===== config.mk =====
export PLATFORM = ihp-sg13g2
export DESIGN_NAME = rf_wb_sched
export DESIGN_NICKNAME = d
export VERILOG_FILES = /design/src/rtl/cpuhead_pkg.sv /design/src/rtl/rf_wb_sched_arb.sv /design/src/rtl/rf_wb_sched.sv
export SDC_FILE = /design/constraint.sdc
export NUM_CORES = 1
export LEC_CHECK = 0
export ABC_AREA = 1
export BUFFER_PORTS_ARGS = -buffer_cell sg13g2_buf_1
export CORE_ASPECT_RATIO = 2
export CORE_UTILIZATION = 45
export DETAILED_ROUTE_END_ITERATION = 10
export HOLD_SLACK_MARGIN = 0.02
export PLACE_DENSITY = 0.68
export SYNTH_ARGS = -nofsm -noshare
export SYNTH_HDL_FRONTEND = slang
export SYNTH_SLANG_ARGS = --single-unit

===== constraint.sdc =====
create_clock -name clk -period 3.7 [get_ports clk]
set_input_delay 0 -clock clk [delete_from_list [all_inputs] [get_ports clk]]
set_output_delay 0 -clock clk [all_outputs]
set_load 0.005 [all_outputs]

===== src/rtl/cpuhead_pkg.sv =====
`default_nettype none
// +------------------------------------------------------------------+
// | cpuhead_pkg: shared CPU-head types and helpers                   |
// | Rev 1.0                                                          |
// +------------------------------------------------------------------+
package cpuhead_pkg;

    typedef logic [4:0]  regidx_t;
    typedef logic [31:0] word_t;

    typedef struct packed {
        logic    valid;
        regidx_t wa;
        word_t   wd;
    } wb_req_t;

    localparam int c_NUM_REGS = 32;

    function automatic logic [5:0] popcnt31(input logic [31:1] v);
        logic [5:0] cnt;
        cnt = 6'd0;
        for (int i = 1; i < c_NUM_REGS; i++) begin
            cnt = cnt + {5'd0, v[i]};
        end
        return cnt;
    endfunction

endpackage
`default_nettype wire


===== src/rtl/rf_wb_sched_arb.sv =====
`default_nettype none
// +------------------------------------------------------------------+
// | rr_arb2: two-requester round-robin arbiter, one-hot grants       |
// | Rev 1.0                                                          |
// +------------------------------------------------------------------+
module rr_arb2 (
    input  logic       clk,
    input  logic       resetn,
    input  logic [1:0] i_req,
    output logic [1:0] o_gnt
);

    // Set when requester 0 (A) wins a tie.
    logic r_prio_a;

    always_comb begin
        o_gnt = 2'b00;
        if (resetn) begin
            if (i_req == 2'b11) begin
                o_gnt = r_prio_a ? 2'b01 : 2'b10;
            end else begin
                o_gnt = i_req;
            end
        end
    end

    always_ff @(posedge clk) begin
        if (!resetn) begin
            r_prio_a <= 1'b1;
        end else if (o_gnt[0]) begin
            r_prio_a <= 1'b0;
        end else if (o_gnt[1]) begin
            r_prio_a <= 1'b1;
        end
    end

endmodule
`default_nettype wire


===== src/rtl/rf_wb_sched.sv =====
`default_nettype none
// +------------------------------------------------------------------+
// | rf_wb_sched: regfile writeback arbiter with busy scoreboard      |
// | Rev 1.0                                                          |
// +------------------------------------------------------------------+
module rf_wb_sched
    import cpuhead_pkg::*;
(
    input  logic    clk,
    input  logic    resetn,
    input  logic    i_a_valid,
    input  regidx_t i_a_wa,
    input  word_t   i_a_wd,
    output logic    o_a_ready,
    input  logic    i_b_valid,
    input  regidx_t i_b_wa,
    input  word_t   i_b_wd,
    output logic    o_b_ready,
    input  logic    i_claim_valid,
    input  regidx_t i_claim_idx,
    input  regidx_t i_q1_idx,
    input  regidx_t i_q2_idx,
    output logic    o_q1_busy,
    output logic    o_q2_busy,
    output logic    o_rf_we,
    output regidx_t o_rf_wa,
    output word_t   o_rf_wd,
    output logic [5:0] o_pend_cnt,
    output logic    o_err_dup
);

    logic [1:0]  w_gnt;
    logic        w_gnt_a;
    logic        w_gnt_b;
    logic [31:0] w_busy_full;
    logic [31:0] w_set;
    logic [31:0] w_clr;
    logic [31:0] w_busy_nxt;
    logic        w_dup;

    logic        r_rf_we;
    regidx_t     r_rf_wa;
    word_t       r_rf_wd;
    logic [31:1] r_busy;
    logic [5:0]  r_pend_cnt;
    logic        r_err_dup;

    rr_arb2 u_arb (
        .clk    (clk),
        .resetn (resetn),
        .i_req  ({i_b_valid, i_a_valid}),
        .o_gnt  (w_gnt)
    );

    assign w_gnt_a   = w_gnt[0];
    assign w_gnt_b   = w_gnt[1];
    assign o_a_ready = w_gnt_a;
    assign o_b_ready = w_gnt_b;

    // r0 is never tracked, so bit 0 of the full vector is always 0.
    assign w_busy_full = {r_busy, 1'b0};
    assign w_set       = (i_claim_valid && (i_claim_idx != 5'd0)) ? (32'd1 << i_claim_idx) : 32'd0;
    assign w_clr       = w_gnt_b ? (32'd1 << i_b_wa) : 32'd0;
    assign w_busy_nxt  = ((w_busy_full & ~w_clr) | w_set) & ~32'd1;
    assign w_dup       = |(w_set & w_busy_full & ~w_clr);

    // Also busy while the write is in flight, until the regfile holds it.
    assign o_q1_busy = (i_q1_idx != 5'd0) &&
                       (w_busy_full[i_q1_idx] ||
                        (w_gnt_b && (i_b_wa == i_q1_idx)) ||
                        (r_rf_we && (r_rf_wa == i_q1_idx)));
    assign o_q2_busy = (i_q2_idx != 5'd0) &&
                       (w_busy_full[i_q2_idx] ||
                        (w_gnt_b && (i_b_wa == i_q2_idx)) ||
                        (r_rf_we && (r_rf_wa == i_q2_idx)));

    always_ff @(posedge clk) begin
        if (!resetn) begin
            r_rf_we    <= 1'b0;
            r_rf_wa    <= 5'd0;
            r_rf_wd    <= 32'd0;
            r_busy     <= '0;
            r_pend_cnt <= 6'd0;
            r_err_dup  <= 1'b0;
        end else begin
            if (w_gnt_a) begin
                r_rf_we <= (i_a_wa != 5'd0);
                r_rf_wa <= i_a_wa;
                r_rf_wd <= i_a_wd;
            end else if (w_gnt_b) begin
                r_rf_we <= (i_b_wa != 5'd0);
                r_rf_wa <= i_b_wa;
                r_rf_wd <= i_b_wd;
            end else begin
                r_rf_we <= 1'b0;
            end
            r_busy     <= w_busy_nxt[31:1];
            r_pend_cnt <= popcnt31(w_busy_nxt[31:1]);
            if (w_dup) begin
                r_err_dup <= 1'b1;
            end
        end
    end

    assign o_rf_we    = r_rf_we;
    assign o_rf_wa    = r_rf_wa;
    assign o_rf_wd    = r_rf_wd;
    assign o_pend_cnt = r_pend_cnt;
    assign o_err_dup  = r_err_dup;

endmodule
`default_nettype wire

==> results of run 1 <==
metrics by stage:
step                worst slack [ps]  cell area (um2)  cells  hold WS [ps]
floorplan                       1150            11500    965          73.8
global placement                 569            12400   1106           179
detailed placement               527            12400   1106           184
CTS                              468            14400   1202          50.3
global route                    56.0            14400   1202          74.6
finish                           433            14400   1202          62.1
layout make-up:
type                            count  share of cell area [%]
Multi-Input combinational cell    658                    42.5
Sequential cell                    76                    25.9
Timing Repair Buffer              265                    18.1
Clock buffer                       17                    5.21
Inverter                          105                    4.24
Tie cell                           77                    3.88
Clock inverter                      4                   0.151
how the worst max path moves through the flow:
| stage | from | to |
|---|---|---|
| after floorplan | u_arb.r_prio_a | o_pend_cnt[4] |
| after global placement | resetn | o_pend_cnt[3] |
| after detailed placement | resetn | o_pend_cnt[3] |
| after CTS | resetn | o_pend_cnt[4] |
| after global routing | resetn | o_pend_cnt[4] |
| final | resetn | o_pend_cnt[4] |
cells in the final DEF (no fill, tap or decap), drive strengths merged, types with 4 or more instances in the layout:
| master | instances |
|---|---|
| nor2 | 92 |
| nor2b | 11 |
| inv | 109 |
| a22oi | 51 |
| dfrbpq | 76 |
| nor3 | 23 |
| nand3 | 70 |
| a21oi | 95 |
| nand4 | 14 |
| tiehi | 76 |
| buf | 207 |
| xnor2 | 30 |
| dlygate4sd3 | 75 |
| xor2 | 8 |
| nor4 | 9 |
| nand2 | 173 |
| a221oi | 7 |
| and2 | 8 |
| a21o | 4 |
| o21ai | 45 |
| nand2b | 12 |
where the power goes:
group          switching, mW  internal [mW]
combinational          0.201          0.147
sequential            0.0165           1.16
clock                  0.295          0.650
kinds of logic (layout without fill, tap and decap cells):
logic type / after synthesis / in the layout / share of synthesized area (%)
compound gates: 202 / 202 / 18.4
xor+xnor: 38 / 38 / 5.04
flops: 76 / 76 / 34.0
buf+inv: 154 / 391 / 10.0
other cells: 2 / 77 / 0.133
simple gates: 418 / 418 / 32.4
worst max-delay path: cells and delay by family:
kind	cells	cell delay, ps
AND/OR/NAND/NOR	20	1990
buffers and inverters	3	700
XOR/XNOR	3	470
AO/OA/AOI/OAI	3	290
state kept, by name, summed over array words and instances (netlist names):
register,flops
o_rf_wa,5
o_rf_wd,32
u_arb.r_prio_a,1
o_pend_cnt,5
r_busy,31
o_err_dup,1
o_rf_we,1
layer usage:
| metal | routed length, um | share of wire [%] | track usage [%] |
|---|---|---|---|
| Metal5 | 9 | 0.027 | 0 |
| Metal4 | 5290 | 16 | 3.64 |
| Metal3 | 12100 | 36 | 14.5 |
| Metal2 | 16400 | 49 | 34.4 |
==> impl_metrics.ini, run 1 <==
[floorplanning]
taps = 0
die_height_um = 256
rows = 58
die_area_um2 = 37100
ios = 143
start_util_pct = 45.5
dieWidth_um = 145
core_region_area_um2 = 24100

[sta]
drv_fanout = 1
clock_skew_ps = 4.67
max_slew.worst_pin.slew_ps = 335
timing.final.crit_share_pct = 88.3
rsz0062_at_grt = false
timing_hold_violations_final = 0
fin_tns_setup_ps = 0
fmax_ghz = 0.306
period_minus_slack_ps = 3270
slew_headroom_pct = 86.6
timing.final.max_slew_violations = 0
finalSetupViolCount = 0

[hold_path]
hold_path.class = in -> reg
hold_path_startpoint = i_b_wa[0]
hold_end = o_rf_wa[0]
hold_depth = 3

[cts]
htreeDepth = 4
worstSkewPairLatency_ps = 290
cts_tree = done
cts_setup_buffers = 0
clock_path_buffers = 2
clk_pin_slew_ps = 30
clockRootBuffer = buf_8
cts_num_sinks = 76
cts-buffers-inserted = 17
cts.repair.resized = 0
holdBufCountCts = 75

[drt]
via_per_inst = 6.22
initialDrtViolationCount = 668
post_drt_wl_per_cell_um = 28.1
via_count = 7481
wirelength_um = 33800
first_pass_iters = 4
antenna_left = 0
remaining_drc_errors = 0

[critical_path]
required_ps = 3880
startpoint_type = primary input
crit_fanout = 8
path_class = in -> reg
cp-end-kind = flop
worstPathArrival_ps = 3440
slowest_stage = dlygate4sd3_1
rrSetupSlack_ps = 480
cp_common_cell = nand2_2
slowest_delay_ps = 340
r2r-end = o_pend_cnt[4]
reg2reg_depth = 28
r2r-start = u_arb.r_prio_a

[yosys]
ys_types = 33
ys.flop_type = dfrbpq_1
yosysTopAreaCellShare_pct = 34.0
ys_seq_area_share_pct = 34.0
synth_area_um2 = 11000
yosys-top-cells-area = dfrbpq_1, nand2_1, a21oi_1
synth-seq-cells = 76
yosys.area.top_type = dfrbpq_1
yosys-top-cells-count = nand2_1, inv_1, a21oi_1
syn_inst = 890
synth.most_common_cell = nand2_1
syn_avg_cell_area_um2 = 12.3
ys_warn_count = 1

[global_routing]
antenna_found_initial = 0
grt_pass1_vias = 6855
overflow = 0
grtUsageTotal_pct = 12.4
grt_first_pass_wirelength_um = 50100
grt_max_degree = 17

[pwr]
power_mw = 2.47
p_leak_nw = 690
irDropWorstVdd_uv = 10600
power_density_nw_per_um2 = 172

[finish]
seq_area_um2 = 3720
fin_nets = 1294
drive_gt1_share_pct = 6.91
utilization_pct = 59.7
diodes = 0
nFillCells = 1330
syn2layout_area_growth_pct = 31.3
multi_input_area_um2 = 6120

[flow_run]
max-cap-violations = 0

[run_status]
violations = fanout limit
status = finished with violations

[placed_design]
place_hpwl_um = 25900
port_buffers = 141
place_congestion = 0.590
(Power assumes the default switching activity.)
==> run 2: changes to the inputs <==
- CORE_UTILIZATION: 45 -> 57
- PLACE_DENSITY: 0.68 -> 0.83
==> run 2 against run 1 <==
The run still ends with fanout limit unresolved. Flip-flop and latch count unchanged. First-iteration DRC count up 63%. Via count up 6.7%. Non-clock buffer count down 3. Worst hold slack better by 16 ps. Power up 1.5%. Combinational power up 4%. Register-to-register slack about the same. Wire length up 8.1%. Sequential power about the same. Utilization up 17 points. Critical path type unchanged. Highest routed layer unchanged.
==> impl_metrics.ini, run 2 (same netlist as run 1, synthesis figures left out) <==
[finish]
final_common_cell = buf_1
largest_reg_flops = 32
fin_nets = 1291
fin_area_um2 = 14400
final_cell_mix = buf_1, nand2_1, inv_1
syn2layout_area_growth_pct = 31.1
multi_input_area_um2 = 6120
drive_gt1_share_pct = 6.92
diodes = 0
seq_area_um2 = 3720
nFillCells = 831

[drt]
wirelength_um = 36500
via_count = 7982
first_pass_iters = 5
remaining_drc_errors = 0
dr_wl_metal4_um = 8260
antenna_left = 0
highest_layer = Metal5
via_per_inst = 6.66
post_drt_wl_per_cell_um = 30.5
initialDrtViolationCount = 1090
wl_metal2_um = 15700
metal3WireLength_um = 12400

[sta]
fmax_ghz = 0.302
slew_headroom_pct = 85.7
rsz0062_at_grt = false
period_minus_slack_ps = 3310
drv_fanout = 1
finalWorstSetupSlack_ps = 394
fin_tns_setup_ps = 0
clock_skew_ps = 10.9
hold_slack_ps = 78.0
finalSetupViolCount = 0
timing.final.crit_share_pct = 89.4
timing_hold_violations_final = 0
timing.final.max_slew_violations = 0
max_slew.worst_pin.slew_ps = 359

[cts]
cts-buffers-inserted = 17
clockRootBuffer = buf_8
clk_pin_slew_ps = 30
cts_setup_buffers = 0
worstSkewPairLatency_ps = 300
cts.repair.resized = 0
holdBufCountCts = 75
cts_tree = done
clock_path_buffers = 2
cts_num_sinks = 76
htreeDepth = 4

[critical_path]
reg2reg_depth = 27
critPathTopFamily = simple AND/OR/NAND/NOR gates
cp-end-kind = flop
cp_common_cell = nand2_2
slowest_delay_ps = 350
crit_cells = 27
required_ps = 3880
slowest_stage = dlygate4sd3_1
startpoint_type = primary input
crit_fanout = 8
path_class = in -> reg
path_buf_inv = 3
worstPathArrival_ps = 3480

[pwr]
irDropWorstVdd_uv = 3780
seq_power_share_pct = 47.0
clkPwrFrac_pct = 38.6
p_leak_nw = 378
p_int_mw = 1.95
power_density_nw_per_um2 = 174
switching_power_mw = 0.550
comb_power_share_pct = 14.5
swShare_pct = 22.0
power_mw = 2.51

[global_routing]
antenna_found_initial = 0
grt_pass1_vias = 7179
grt_first_pass_wirelength_um = 53300
grtUsageTotal_pct = 16.1
overflow = 0
grt_max_degree = 17

[placed_design]
place_area_um2 = 12400
place_congestion = 0.683
place_hpwl_um = 25000
port_buffers = 141
dpl_worst_slack_ps = 558

[floorplanning]
rows = 51
core_region_area_um2 = 18800
ios = 143
dieWidth_um = 133
die_height_um = 231
taps = 0
start_util_pct = 58.3
die_area_um2 = 30700

[hold_path]
hold_path.class = in -> reg
hold_depth = 3

[run_status]
status = finished with violations
violations = fanout limit

[flow_run]
max-cap-violations = 0
## run 2: changes by cell type in the layout (fill, tap and decap cells not counted)
cell / change
buf_1: -3
## run 2: final cells by class
cell class              instances  share of cell area (%)
flip-flops and latches         76                    25.9
multi-input cells             658                    42.6
inverters                     105                    4.24
tie cells                      77                    3.89
clock buffers                  17                    5.22
clock inverters                 4                   0.152
repair buffers                262                    18.0
## run 2: path summary, 6_finish.rpt
path	startpoint	to	slack, ps
min	i_claim_idx[3]	r_busy[12]	80
max reg2reg	u_arb.r_prio_a	o_pend_cnt[4]	480
max	resetn	o_pend_cnt[4]	390
min reg2reg	o_rf_wd[7]	o_rf_wd[7]	320
## run 2: layer usage
metal / vias to the layer above / global-route usage, %
Metal1: 3567 / -
Metal2: 3525 / 41.6
Metal3: 809 / 18.2
Metal4: 81 / 8.05
Metal5: - / 0
## run 2: power by group through the flow
stage	clock network [mW]	registers (mW)	logic, mW
2_1_floorplan	0	1.18	0.191
3_3_place_gp	0	1.18	0.273
3_5_place_dp	0	1.18	0.278
4_1_cts	0.950	1.17	0.334
5_1_grt	1.00	1.18	0.390
6_report	0.966	1.18	0.362
## run 2: worst min-delay path: cells and delay by family
| family | cells | cell delay [ps] |
|---|---|---|
| AO/OA/AOI/OAI | 1 | 120 |
| buffers and inverters | 1 | 100 |
| AND/OR/NAND/NOR | 1 | 100 |
## run 2: metrics by stage
step	utilization (%)	cells
6_report	76.5	1199
4_1_cts	76.5	1199
3_5_place_dp	65.8	1103
2_1_floorplan	-	965
5_1_grt	76.5	1199
3_3_place_gp	65.8	1103
